`config.mk`:
```
export PLATFORM = asap7
export DESIGN_NAME = dac_serial_mux_flat
export DESIGN_NICKNAME = d
export VERILOG_FILES = /design/src/rtl/dac_serial_mux_if.sv /design/src/rtl/dac_serial_mux.sv /design/src/flat_wrapper.sv
export SDC_FILE = /design/constraint.sdc
export NUM_CORES = 1
export LEC_CHECK = 0
export ABC_AREA = 0
export ABC_CLOCK_PERIOD_IN_PS = 300
export BUFFER_PORTS_ARGS = -buffer_cell BUFx2_ASAP7_75t_R
export CAP_MARGIN = 20
export CORE_ASPECT_RATIO = 0.8
export CORE_MARGIN = 1
export CORE_UTILIZATION = 61
export CORNER = BC
export DETAILED_ROUTE_END_ITERATION = 8
export GPL_ROUTABILITY_DRIVEN = 0
export PLACE_DENSITY = 0.86
export SLEW_MARGIN = 30
export SYNTH_ARGS = -nofsm -noshare
export SYNTH_HDL_FRONTEND = slang
export SYNTH_SLANG_ARGS = --single-unit
```
`constraint.sdc`:
```
# times in ps, capacitances in fF
create_clock -name bpclk -period 300 [get_ports bpclk]
set_input_delay 30 -clock bpclk [delete_from_list [all_inputs] [get_ports bpclk]]
set_output_delay 30 -clock bpclk [all_outputs]
set_load 10 [all_outputs]
```
`src/rtl/dac_serial_mux_if.sv`:
```
// Local-bus and DAC pin bundle for dac_serial_mux.
// The slave side belongs to the mux. The master side drives the command bus
// and the external serial timebase.
interface dac_serial_mux_if #(
    parameter int NCH = 4
);
    logic            xtm_trg;
    logic            xtm_clk;
    logic [31:0]     cmd_dat;
    logic            cmd_str;
    logic            cmd_full;
    logic            busy;
    logic            cmd_ovf;
    logic            cmd_err;
    logic            dac_rst;
    logic            dac_clr;
    logic            dac_clk;
    logic [NCH-1:0]  dac_cs;
    logic            dac_dat;
    logic            dac_lt;

    modport master (
        output xtm_trg, xtm_clk, cmd_dat, cmd_str,
        input  cmd_full, busy, cmd_ovf, cmd_err,
        input  dac_rst, dac_clr, dac_clk, dac_cs, dac_dat, dac_lt
    );

    modport slave (
        input  xtm_trg, xtm_clk, cmd_dat, cmd_str,
        output cmd_full, busy, cmd_ovf, cmd_err,
        output dac_rst, dac_clr, dac_clk, dac_cs, dac_dat, dac_lt
    );
endinterface

```
`src/rtl/dac_serial_mux.sv`:
```
// Multi-channel serial DAC write engine.
// Bus commands are queued in a small FIFO. Each command becomes one of three
// things: a serial frame sent to one chip-select, followed by an optional
// latch pulse; a timed clear pulse; or an error pulse. Every pin change is
// aligned to a falling serial-clock tick, except the chip-select release.
//
// state   | meaning
// --------+------------------------------------------------------------
// IDLE    | wait for a queued command and pop it
// ARM     | frame loaded; wait for a tick to pull the chip-select low
// SHIFT   | shift one bit per tick; leave after FRAME_W ticks
// CSHI    | release the chip-select; then latch, or skip the latch if deferred
// LT_LO   | wait for a tick to drive dac_lt low
// LT_HI   | wait for a tick to drive dac_lt high again
// CLR     | first tick drives dac_clr low; it is released CLR_TICKS ticks later
module dac_serial_mux #(
    parameter int FRAME_W    = 24,
    parameter int NCH        = 4,
    parameter int FIFO_DEPTH = 4,
    parameter int CLR_TICKS  = 2
) (
    input  logic          bpclk,
    input  logic          lreset,
    dac_serial_mux_if.slave bus
);

    localparam int AW = (FIFO_DEPTH > 1) ? $clog2(FIFO_DEPTH) : 1;
    localparam int CW = 5;
    localparam logic [AW:0] DEPTH_C = (AW+1)'(FIFO_DEPTH);
    localparam logic [4:0]  NCH_C   = 5'(NCH);

    typedef enum logic [2:0] {
        S_IDLE,
        S_ARM,
        S_SHIFT,
        S_CSHI,
        S_LT_LO,
        S_LT_HI,
        S_CLR
    } state_t;

    logic [31:0]        mem_q [FIFO_DEPTH];
    logic [AW-1:0]      wp_q, rp_q;
    logic [AW:0]        count_q, count_d;
    logic               full_q, ovf_q;
    logic               pop, push, tick;
    logic [31:0]        head;
    logic               unused_head;

    state_t             state_q, state_d;
    logic [FRAME_W-1:0] sr_q, sr_d;
    logic [CW-1:0]      cnt_q, cnt_d;
    logic [3:0]         ch_q, ch_d;
    logic               defer_q, defer_d;
    logic [NCH-1:0]     cs_q, cs_d;
    logic               lt_q, lt_d;
    logic               clr_q, clr_d;
    logic               err_q, err_d;

    assign tick = bus.xtm_trg & ~bus.xtm_clk;
    assign head = mem_q[rp_q];
    assign pop  = (state_q == S_IDLE) && (count_q != '0);
    // A full FIFO can still take a command when the head leaves in the same cycle.
    assign push = bus.cmd_str && ((count_q != DEPTH_C) || pop);

    // Only some command bits are decoded; the reserved bits are ignored on purpose.
    assign unused_head = ^head;

    // FIFO occupancy after this cycle's push/pop.
    always_comb begin
        count_d = count_q;
        if (push && !pop) begin
            count_d = count_q + (AW+1)'(1);
        end else if (pop && !push) begin
            count_d = count_q - (AW+1)'(1);
        end
    end

    // FIFO storage; a flush only resets the pointers, so the contents need no reset.
    always_ff @(posedge bpclk) begin
        if (push) begin
            mem_q[wp_q] <= bus.cmd_dat;
        end
    end

    // FIFO pointers, full flag and the overflow pulse.
    always_ff @(posedge bpclk) begin
        if (!lreset) begin
            wp_q    <= '0;
            rp_q    <= '0;
            count_q <= '0;
            full_q  <= 1'b0;
            ovf_q   <= 1'b0;
        end else begin
            if (push) begin
                wp_q <= wp_q + AW'(1);
            end
            if (pop) begin
                rp_q <= rp_q + AW'(1);
            end
            count_q <= count_d;
            full_q  <= (count_d == DEPTH_C);
            ovf_q   <= bus.cmd_str && !push;
        end
    end

    // Sequencer next state and pin values.
    always_comb begin
        state_d = state_q;
        sr_d    = sr_q;
        cnt_d   = cnt_q;
        ch_d    = ch_q;
        defer_d = defer_q;
        cs_d    = cs_q;
        lt_d    = lt_q;
        clr_d   = clr_q;
        err_d   = 1'b0;
        case (state_q)
            S_IDLE: begin
                if (pop) begin
                    if (head[31]) begin
                        state_d = S_CLR;
                    end else if ({1'b0, head[27:24]} >= NCH_C) begin
                        err_d = 1'b1;
                    end else begin
                        sr_d    = head[FRAME_W-1:0];
                        cnt_d   = CW'(FRAME_W - 1);
                        ch_d    = head[27:24];
                        defer_d = head[28];
                        state_d = S_ARM;
                    end
                end
            end
            S_ARM: begin
                if (tick) begin
                    for (int i = 0; i < NCH; i++) begin
                        if (ch_q == 4'(i)) begin
                            cs_d[i] = 1'b0;
                        end
                    end
                    state_d = S_SHIFT;
                end
            end
            S_SHIFT: begin
                if (tick) begin
                    sr_d = {sr_q[FRAME_W-2:0], 1'b1};
                    if (cnt_q == '0) begin
                        state_d = S_CSHI;
                    end else begin
                        cnt_d = cnt_q - CW'(1);
                    end
                end
            end
            S_CSHI: begin
                cs_d    = '1;
                state_d = defer_q ? S_IDLE : S_LT_LO;
            end
            S_LT_LO: begin
                if (tick) begin
                    lt_d    = 1'b0;
                    state_d = S_LT_HI;
                end
            end
            S_LT_HI: begin
                if (tick) begin
                    lt_d    = 1'b1;
                    state_d = S_IDLE;
                end
            end
            S_CLR: begin
                if (tick) begin
                    if (clr_q) begin
                        clr_d = 1'b0;
                        cnt_d = CW'(CLR_TICKS);
                    end else if (cnt_q == CW'(1)) begin
                        // The counter reaches zero on this tick, so dac_clr is released now.
                        cnt_d   = '0;
                        clr_d   = 1'b1;
                        state_d = S_IDLE;
                    end else begin
                        cnt_d = cnt_q - CW'(1);
                    end
                end
            end
            default: begin
                state_d = S_IDLE;
            end
        endcase
    end

    // Sequencer registers; a reset puts every pin in its inactive level on the same edge.
    always_ff @(posedge bpclk) begin
        if (!lreset) begin
            state_q <= S_IDLE;
            sr_q    <= '1;
            cnt_q   <= '0;
            ch_q    <= '0;
            defer_q <= 1'b0;
            cs_q    <= '1;
            lt_q    <= 1'b1;
            clr_q   <= 1'b1;
            err_q   <= 1'b0;
        end else begin
            state_q <= state_d;
            sr_q    <= sr_d;
            cnt_q   <= cnt_d;
            ch_q    <= ch_d;
            defer_q <= defer_d;
            cs_q    <= cs_d;
            lt_q    <= lt_d;
            clr_q   <= clr_d;
            err_q   <= err_d;
        end
    end

    assign bus.cmd_full = full_q;
    assign bus.busy     = (state_q != S_IDLE) || (count_q != '0);
    assign bus.cmd_ovf  = ovf_q;
    assign bus.cmd_err  = err_q;
    assign bus.dac_rst  = lreset;
    assign bus.dac_clr  = clr_q;
    assign bus.dac_clk  = bus.xtm_clk;
    assign bus.dac_cs   = cs_q;
    assign bus.dac_dat  = sr_q[FRAME_W-1];
    assign bus.dac_lt   = lt_q;

endmodule

```
`src/flat_wrapper.sv`:
```
// flat-port wrapper written by rule: the top's interface ports become plain ports
module dac_serial_mux_flat 
#(
    parameter int FRAME_W    = 24,
    parameter int NCH        = 4,
    parameter int FIFO_DEPTH = 4,
    parameter int CLR_TICKS  = 2
)
  (bpclk, lreset, bus_xtm_trg, bus_xtm_clk, bus_cmd_dat, bus_cmd_str, bus_cmd_full, bus_busy, bus_cmd_ovf, bus_cmd_err, bus_dac_rst, bus_dac_clr, bus_dac_clk, bus_dac_cs, bus_dac_dat, bus_dac_lt);
  dac_serial_mux_if #(.NCH(NCH)) bus_i ();
  input  logic bpclk;
  input  logic lreset;
  input wire logic [$bits(bus_i.xtm_trg)-1:0] bus_xtm_trg;
  input wire logic [$bits(bus_i.xtm_clk)-1:0] bus_xtm_clk;
  input wire logic [$bits(bus_i.cmd_dat)-1:0] bus_cmd_dat;
  input wire logic [$bits(bus_i.cmd_str)-1:0] bus_cmd_str;
  output wire logic [$bits(bus_i.cmd_full)-1:0] bus_cmd_full;
  output wire logic [$bits(bus_i.busy)-1:0] bus_busy;
  output wire logic [$bits(bus_i.cmd_ovf)-1:0] bus_cmd_ovf;
  output wire logic [$bits(bus_i.cmd_err)-1:0] bus_cmd_err;
  output wire logic [$bits(bus_i.dac_rst)-1:0] bus_dac_rst;
  output wire logic [$bits(bus_i.dac_clr)-1:0] bus_dac_clr;
  output wire logic [$bits(bus_i.dac_clk)-1:0] bus_dac_clk;
  output wire logic [$bits(bus_i.dac_cs)-1:0] bus_dac_cs;
  output wire logic [$bits(bus_i.dac_dat)-1:0] bus_dac_dat;
  output wire logic [$bits(bus_i.dac_lt)-1:0] bus_dac_lt;
  assign bus_i.xtm_trg = bus_xtm_trg;
  assign bus_i.xtm_clk = bus_xtm_clk;
  assign bus_i.cmd_dat = bus_cmd_dat;
  assign bus_i.cmd_str = bus_cmd_str;
  assign bus_cmd_full = bus_i.cmd_full;
  assign bus_busy = bus_i.busy;
  assign bus_cmd_ovf = bus_i.cmd_ovf;
  assign bus_cmd_err = bus_i.cmd_err;
  assign bus_dac_rst = bus_i.dac_rst;
  assign bus_dac_clr = bus_i.dac_clr;
  assign bus_dac_clk = bus_i.dac_clk;
  assign bus_dac_cs = bus_i.dac_cs;
  assign bus_dac_dat = bus_i.dac_dat;
  assign bus_dac_lt = bus_i.dac_lt;
  dac_serial_mux #(.FRAME_W(FRAME_W), .NCH(NCH), .FIFO_DEPTH(FIFO_DEPTH), .CLR_TICKS(CLR_TICKS)) u_core (.bpclk(bpclk), .lreset(lreset), .bus(bus_i));
endmodule
```
==> Word level (Yosys, flattened, before mapping) <==
Memory sizes are Yosys's and may differ from the RTL's. A register that Yosys moved wholly into a read port is not among the register bits.
Index checks and enable logic that the tools add are counted.
{ "word_totals": {"reg_bits": 53, "memories": 1, "ram_bits": 128} }
{ "mem_list": {"columns": ["name", "depth", "word_bits", "read_ports", "rd_ports_with_merged_regs", "write_ports", "line", "source"], "rows": [
  ["u_core.mem_q", 4, 32, 1, 1, 1, "dac_serial_mux.sv:42", "logic [31:0] mem_q [FIFO_DEPTH];"]
]} }
{ "op_classes": {"bitwise": 7, "mux": 45, "reduce_logical": 29, "n_eq_ne": 29, "n_addsub": 5, "order_cmp": 1} }
{ "op_table": {"columns": ["cell", "count"], "rows": [
  ["24-bit 2-to-1 mux", 4],
  ["24-bit one-hot mux with 2 select lines", 1],
  ["3-bit 2-to-1 mux", 14],
  ["5-bit 2-to-1 mux", 8],
  ["2-bit by 1-bit != test with 1-bit output, second input constant", 12],
  ["3-bit one-hot mux with 7 select lines", 1],
  ["5-bit one-hot mux with 3 select lines", 1],
  ["3-bit AND reduction", 5],
  ["3-bit equality test, second input constant", 4],
  ["1-bit 2-to-1 mux", 11],
  ["10-bit AND reduction", 1],
  ["3-bit nonzero test", 3],
  ["4-bit by 2-bit equality test with 1-bit output, second input constant", 2],
  ["2-bit != test, second input constant", 4],
  ["4-bit one-hot mux with 2 select lines", 1],
  ["7-bit AND reduction", 1],
  ["3-bit by 2-bit equality test with 1-bit output, second input constant", 2],
  ["1-bit NOT", 6],
  ["2-bit nonzero test", 3],
  ["5-bit by 1-bit equality test with 1-bit output, second input constant", 1],
  ["1-bit logical AND", 5],
  ["5-bit zero test", 1],
  ["5-bit AND reduction", 1],
  ["5-bit by 1-bit subtractor with 5-bit output, second input constant", 1],
  ["other kinds (19)", 23]
]} }

==> Longest topological paths before layout <==
Gate-level depths: netlist (run 1).
{ "logic_depth": {"depth_word": 9, "mapped_depth": 9} }

==> Worst setup path after synthesis (run 1) <==
OpenSTA, ideal clock, no wires.
{ "synth_timing": {"path_type": "register to register", "from": "register u_core.count_q[1]", "to": "register u_core.state_q[2]", "path_buffers": 1, "stages_incl_launch_ff": 8, "arrival_ps": 210.7, "path_slack_ps": 79.2, "period_less_slack_ps": 220.8, "setup_ps": 10.1, "cell_sequence": "DFFHQNx1 -> BUFx2 -> AND3x1 -> NAND2x1 -> OAI21x1 -> OR4x1 -> OR3x1 -> OA211x2"} }
{ "synth_between": {"elab_chain_cells": 4} }
{ "synth_lines": {"columns": ["item", "line", "source"], "rows": [
  ["start: declaration", "dac_serial_mux.sv:44", "logic [AW:0] count_q, count_d;"],
  ["start signal: assignment", "dac_serial_mux.sv:101", "count_q <= count_d;"],
  ["3-bit nonzero test", "dac_serial_mux.sv:62", "assign pop = (state_q == S_IDLE) && (count_q != '0);"],
  ["1-bit logical AND", "dac_serial_mux.sv:62", null],
  ["2-bit by 1-bit != test with 1-bit output (no source line)", null, null],
  ["10-bit AND reduction (no source line)", null, null],
  ["end signal: assignment", "dac_serial_mux.sv:204", "state_q <= state_d;"],
  ["end: declaration", "dac_serial_mux.sv:50", "state_t state_q, state_d;"]
]} }
Every way passes these cells.
A chain may end at the register's enable or synchronous reset.

==> impl_metrics.yaml, run 1 <==
die:
  start_util_pct: 62.70
  die_w_um: 17.92
  ios: 50
  dieArea_um2: 264.0
  core_um2: 197.2
  row_count: 46
  fp.dieH_um: 14.73
detailed_routing:
  wl_m4_um: 240
  first_iter_violations: 247
  drc: 0
  vias_per_cell: 7.533
  drtPass1Iterations: 4
  wl_m2_um: 846
  via_count: 8332
  ant_nets: 0
  topRoutingLayerUsed: "M5"
  wl_m3_um: 1058
  routedWlPerCell_um: 1.967
  wl_um: 2175
yosys:
  synth_fa_ha_area_share_pct: 0
  synth_xor_area_share_pct: 0.5189
  synthesis.instances: 921
  synth_top_area_share_pct: 41.28
  yosysSeqAreaShare_pct: 41.28
  synth_seq_cells: 175
  syn_nets: 958
  synth_comb_area_leader: "compound AO/OA/AOI/OAI gates"
  yosysWarnings: 1
  yosysTopAreaCell: "DFFHQNx1"
  synthTopCellsByArea: "DFFHQNx1, AO21x1, NOR2x1"
  synthesis.area_um2: 123.6
  synth-compound-area-share_pct: 26.30
  yosys.area_share.simple_pct: 24.58
  synth_cell_types: 36
  avgSynthCellArea_um2: 0.1342
grt:
  grt_first_pass_wirelength_um: 3573
  grt_pass1_vias: 7660
  grt_usage_pct: 10.23
  grt_overflow_total: 0
  grt_max_degree: 38
flow_run:
  max_cap_violations: 0
worst_setup_path:
  end_kind: "register"
  worstPathArrival_ps: 319
  path_class: "register to register"
  start_kind: "register"
  regToRegSetupSlack_ps: 32
  cp_max_fo: 22
  critPathRequiredTime_ps: 350
placement:
  dp_hpwl_um: 1375
  numPortBuffers: 47
finish:
  seqCellArea_um2: 51.03
  nets: 1038
  syn_to_final_growth_pct: 10.66
  multi_input_area_um2: 63.58
  diodes: 0
  nFillCells: 917
  drive_above_1_share_pct: 32.74
clock_tree:
  cts_tree: "built"
  cts_root_buf: "BUFx4"
  h-tree-depth: 4
  clk-insertion-delay-late_ps: 64
  clkSinkCount: 175
  cts_buffers: 17
  cts_setup_buffers: 0
  clkTransAtPathRegs_ps: 15
  clockBufferDepth: 2
timing:
  tightest_slew_ps: 115.7
  finalSetupTns_ps: 0
  finalSetupViolCount: 0
  fmax_ghz: 3.725
  relSlewSlack_pct: 63.83
  final.setup_skew_ps: 4.930
  min_period_ps: 268.4
  finalHoldViolations: 0
  fin_crit_sh_pct: 89.48
  rsz0062_at_grt: "no"
  drv_slew: 0
run_status:
  status: "finished, final reports clean"
power:
  peakVddDrop_mv: 13.20
  power_mw: 3.804
  power_density_mw_per_mm2: 27810
  power_leakage_nw: 84.29
min_path:
  hold_path_class: "input pin to register"
[cells in the final DEF (no fill, tap or decap), drive strengths merged, types with 23 or more instances in the layout]
cell type and instances:
AND2 57, AO21 203, AO211 23, BUF 154, DFFHQN 175, INV 51
NAND2 29, NOR2 127, OA211 44, OR3 37
[final timing paths]
check,to,depth (start not counted),startpoint
hold / removal,u_core.count_q[2],2,lreset
setup / recovery,u_core.sr_q[4],7,register
hold reg to reg,u_core.bus.dac_cs[2],1,u_core.bus.dac_cs[2]
setup reg to reg,u_core.sr_q[4],7,register
[cell families (layout without fill, tap and decap cells)]
group	after synthesis	count (layout)
and+or+nand+nor	321	321
DFF	175	175
AOI/OAI and AO/OA	304	304
buffers and inverters	117	210
xor gates and xnor gates	4	4
[final cells by class]
cell class	instances	area share, %
multi-input cells	629	46.48
flip-flops and latches	175	37.30
repair buffers	134	7.887
clock buffers	20	3.187
well taps	92	1.961
clock inverters	12	1.759
inverters	44	1.428
[registers in the layout, indices dropped and copies added (netlist names), named ones only]
register             count
u_core.bus.dac_lt        1
u_core.bus.cmd_ovf       1
u_core.sr_q             24
u_core.rp_q              2
u_core.bus.cmd_full      1
u_core.cnt_q             5
u_core.bus.cmd_err       1
u_core.state_q           3
u_core.ch_q              4
u_core.bus.dac_cs        4
u_core.bus.dac_clr       1
u_core.wp_q              2
u_core.mem_q           120
u_core.count_q           3
u_core.defer_q           1
[per-layer routing]
layer  global-route usage [%]  up-vias
M2                      24.15     4453
M1                          -     3323
M7                          0        -
M4                      3.131       41
M5                      1.636        0
M3                      20.68      515
M6                          0        0
[timing repair]
action,CTS,global route
gates resized for setup,0,0
hold buffers,61,0
hold endpoints to repair,122,0
[worst max-delay path, stage by stage, from the launching register on]
cell	delay [ps]
DFFHQNx1	57
INVx2	30
AND4x1	26
OR3x1	28
AO21x2	42
BUFx3	30
AO21x1	21
NAND3x1	12
[report_power, final]
part	switching (mW)	internal [mW]	leakage [nW]	total, mW
Sequential	0.190	1.31	26.2	1.50
Clock	0.391	0.447	5.31	0.837
Combinational	0.698	0.767	52.7	1.47
Total	1.28	2.53	84.3	3.80
[synthesized netlist by cell type, drive strengths merged]
master,count
AO21,203
AO211,23
DFFHQN,175
NOR3,2
OR3,37
AOI22,1
AOI21,7
OA21,11
XNOR2,2
AND2,57
XOR2,2
NAND2,29
OAI21,9
AND4,13
NOR2,127
OR2,6
NAND3,22
AO32,3
AND3,20
INV,44
BUF,73
OA221,1
AO31,1
AO221,1
OR4,8
OA211,44
[metrics by stage]
stage | cell area (µm²) | util (%) | setup slack [ps] | cells | hold slack, ps
2_1_floorplan | 123.6 | - | 79.21 | 921 | 33.58
3_3_place_gp | 125.6 | 63.69 | 41.68 | 1013 | 35.00
3_5_place_dp | 125.6 | 63.69 | 41.16 | 1013 | 35.10
4_1_cts | 136.8 | 69.38 | 39.02 | 1106 | 0.6794
5_1_grt | 136.8 | 69.38 | 25.58 | 1106 | 0.3764
6_report | 136.8 | 69.38 | 31.55 | 1106 | 0.8694
(Power assumes the default switching activity.)
==> run 2, diff against run 1 <==
--- a/config.mk
+++ b/config.mk
@@ -15,2 +15,3 @@
 export CORNER = BC
+export CTS_CLUSTER_DIAMETER = 30
 export DETAILED_ROUTE_END_ITERATION = 8
==> constraint.sdc (replaced) <==
# times in ps, capacitances in fF
create_clock -name bpclk -period 300 [get_ports bpclk]
set_input_delay 15 -clock bpclk [delete_from_list [all_inputs] [get_ports bpclk]]
set_output_delay 15 -clock bpclk [all_outputs]
set_load 10 [all_outputs]
==> impl_metrics.yaml, run 2 (synthesis results as in run 1) <==
run_status:
  status: "finished, final reports clean"
power:
  pwr-share-comb_pct: 39.6
  swShare_pct: 33.22
  power_leakage_nw: 86.76
  power_mw: 3.826
  cell_internal_pwr_mw: 2.555
  switchingPower_mw: 1.271
  peakVddDrop_mv: 10.88
  clkPwrFrac_pct: 21.0
  seq_power_share_pct: 39.3
  power_density_mw_per_mm2: 27120
worst_setup_path:
  critPathTopFamily: "compound AO/OA/AOI/OAI gates"
  start_kind: "register"
  path_class: "register to register"
  cp_cell_sequence: "BUFx3, NAND2x1, OA211x2, NOR2x2, AO21x2, BUFx3, AO21x1, NAND3x1"
  worstPathArrival_ps: 323
  end_kind: "register"
  max_stage_delay_ps: 60
  cp_max_fo: 19
  slowest_stage: "DFFHQNx1"
  critPathRequiredTime_ps: 348
  crit_path_frequent_cell: "BUFx3"
  cp_num_buf_inv: 2
detailed_routing:
  first_iter_violations: 288
  vias_per_cell: 7.303
  wl_m3_um: 1095
  drc: 0
  ant_nets: 0
  wl_m2_um: 870
  drtPass1Iterations: 4
  wl_m4_um: 228
  wl_um: 2226
  routedWlPerCell_um: 1.898
  via_count: 8567
min_path:
  hold_path_class: "input pin to register"
finish:
  largestRegisters: "u_core.mem_q (120), u_core.sr_q (24), u_core.cnt_q (5)"
  largest_reg_flops: 120
  drive_above_1_share_pct: 36.91
  layout_common_cells: "AO21x1, DFFHQNx1, BUFx2, NOR2x1, AND2x2"
  syn_to_final_growth_pct: 14.10
  regMostFlops: "u_core.mem_q"
  nFillCells: 897
  fin_area_um2: 141.1
  nets: 1105
  diodes: 0
  final_common_cell: "AO21x1"
timing:
  finalSetupViolCount: 0
  fmax_ghz: 3.633
  tightest_slew_ps: 118.3
  drv_slew: 0
  finalSetupTns_ps: 0
  relSlewSlack_pct: 63.04
  rsz0062_at_grt: "no"
  min_period_ps: 275.2
  final.setup_skew_ps: 4.952
  finalHoldViolations: 0
  finalWorstSetupSlack_ps: 24.78
  fin_crit_sh_pct: 91.74
die:
  core_um2: 197.2
  die_w_um: 17.92
  dieArea_um2: 264.0
  ios: 50
  start_util_pct: 62.70
  row_count: 46
  fp.dieH_um: 14.73
placement:
  numPortBuffers: 47
  placed_area_um2: 125.6
  dp_hpwl_um: 1392
  place_ws_ps: 40.41
grt:
  grt_overflow_total: 0
  grt_pass1_vias: 7787
  grt.busiest_layer: "M2"
  grt_usage_pct: 10.56
  grt_max_degree: 38
  m4_usage_pct: 2.555
  use_m3_pct: 21.64
  grt_first_pass_wirelength_um: 3677
  grtUsagem2_pct: 25.06
clock_tree:
  cts_root_buf: "BUFx4"
  ctsHoldBuffers: 126
  cts_resized: 0
  cts_buffers: 17
  clkSinkCount: 175
  clockBufferDepth: 2
  cts_tree: "built"
  clk-insertion-delay-late_ps: 64
  h-tree-depth: 4
  cts_setup_buffers: 0
  clkTransAtPathRegs_ps: 14
flow_run:
  max_cap_violations: 0
## run 2: cell types whose count changed in the layout (fill, tap and decap cells not counted), sizes merged
cell     before  now
BUF         154  222
CKINVDC       5    4
## run 2: power by group through the flow
| stage | clock [mW] | combinational, mW | sequential, mW |
|---|---|---|---|
| final | 0.804 | 1.52 | 1.51 |
| after CTS | 0.804 | 1.51 | 1.50 |
| after floorplan | 0 | 1.35 | 1.50 |
| after detailed placement | 0 | 1.43 | 1.53 |
| after global routing | 0.828 | 1.58 | 1.52 |
| after global placement | 0 | 1.42 | 1.53 |
## run 2: worst register-to-register path, stage by stage (launching register included)
cell and delay [ps]:
DFFHQNx1 60, BUFx3 33, NAND2x1 12, OA211x2 27
NOR2x2 17, AO21x2 37, BUFx3 38, AO21x1 25
NAND3x1 13
## run 2: through the flow
step	std cells	hold WS [ps]	utilization [%]
after CTS	1173	1.460	71.54
after floorplan	921	18.58	-
after global routing	1173	1.395	71.54
after global placement	1015	34.16	63.69
final	1173	3.164	71.54
after detailed placement	1015	34.35	63.69
## run 2: cell type report
| class | count | area, µm² | area share, % |
|---|---|---|---|
| clock buffer | 21 | 4.345 | 3.080 |
| clock inverter | 11 | 1.939 | 1.375 |
| inverter | 44 | 1.954 | 1.385 |
| tap | 92 | 2.683 | 1.902 |
| timing repair buffer | 201 | 15.53 | 11.01 |
| sequential | 175 | 51.03 | 36.18 |
| multi-input combinational | 629 | 63.58 | 45.08 |
## run 2: worst paths after layout
check,startpoint,depth (start not counted),slack [ps],endpoint
worst max-delay path,register,8,25,u_core.sr_q[3]
worst min-delay path,bus_cmd_str,5,3,u_core.wp_q[0]
worst max register to register,register,8,25,u_core.sr_q[3]
worst min register to register,u_core.bus.dac_cs[1],1,35,u_core.bus.dac_cs[1]
## run 2: layer usage
| metal | vias to the layer above | part of all wire (%) |
|---|---|---|
| M7 | - | 0 |
| M6 | 0 | 0 |
| M5 | 0 | 1.4 |
| M4 | 42 | 10 |
| M3 | 526 | 49 |
| M2 | 4542 | 39 |
| M1 | 3457 | - |
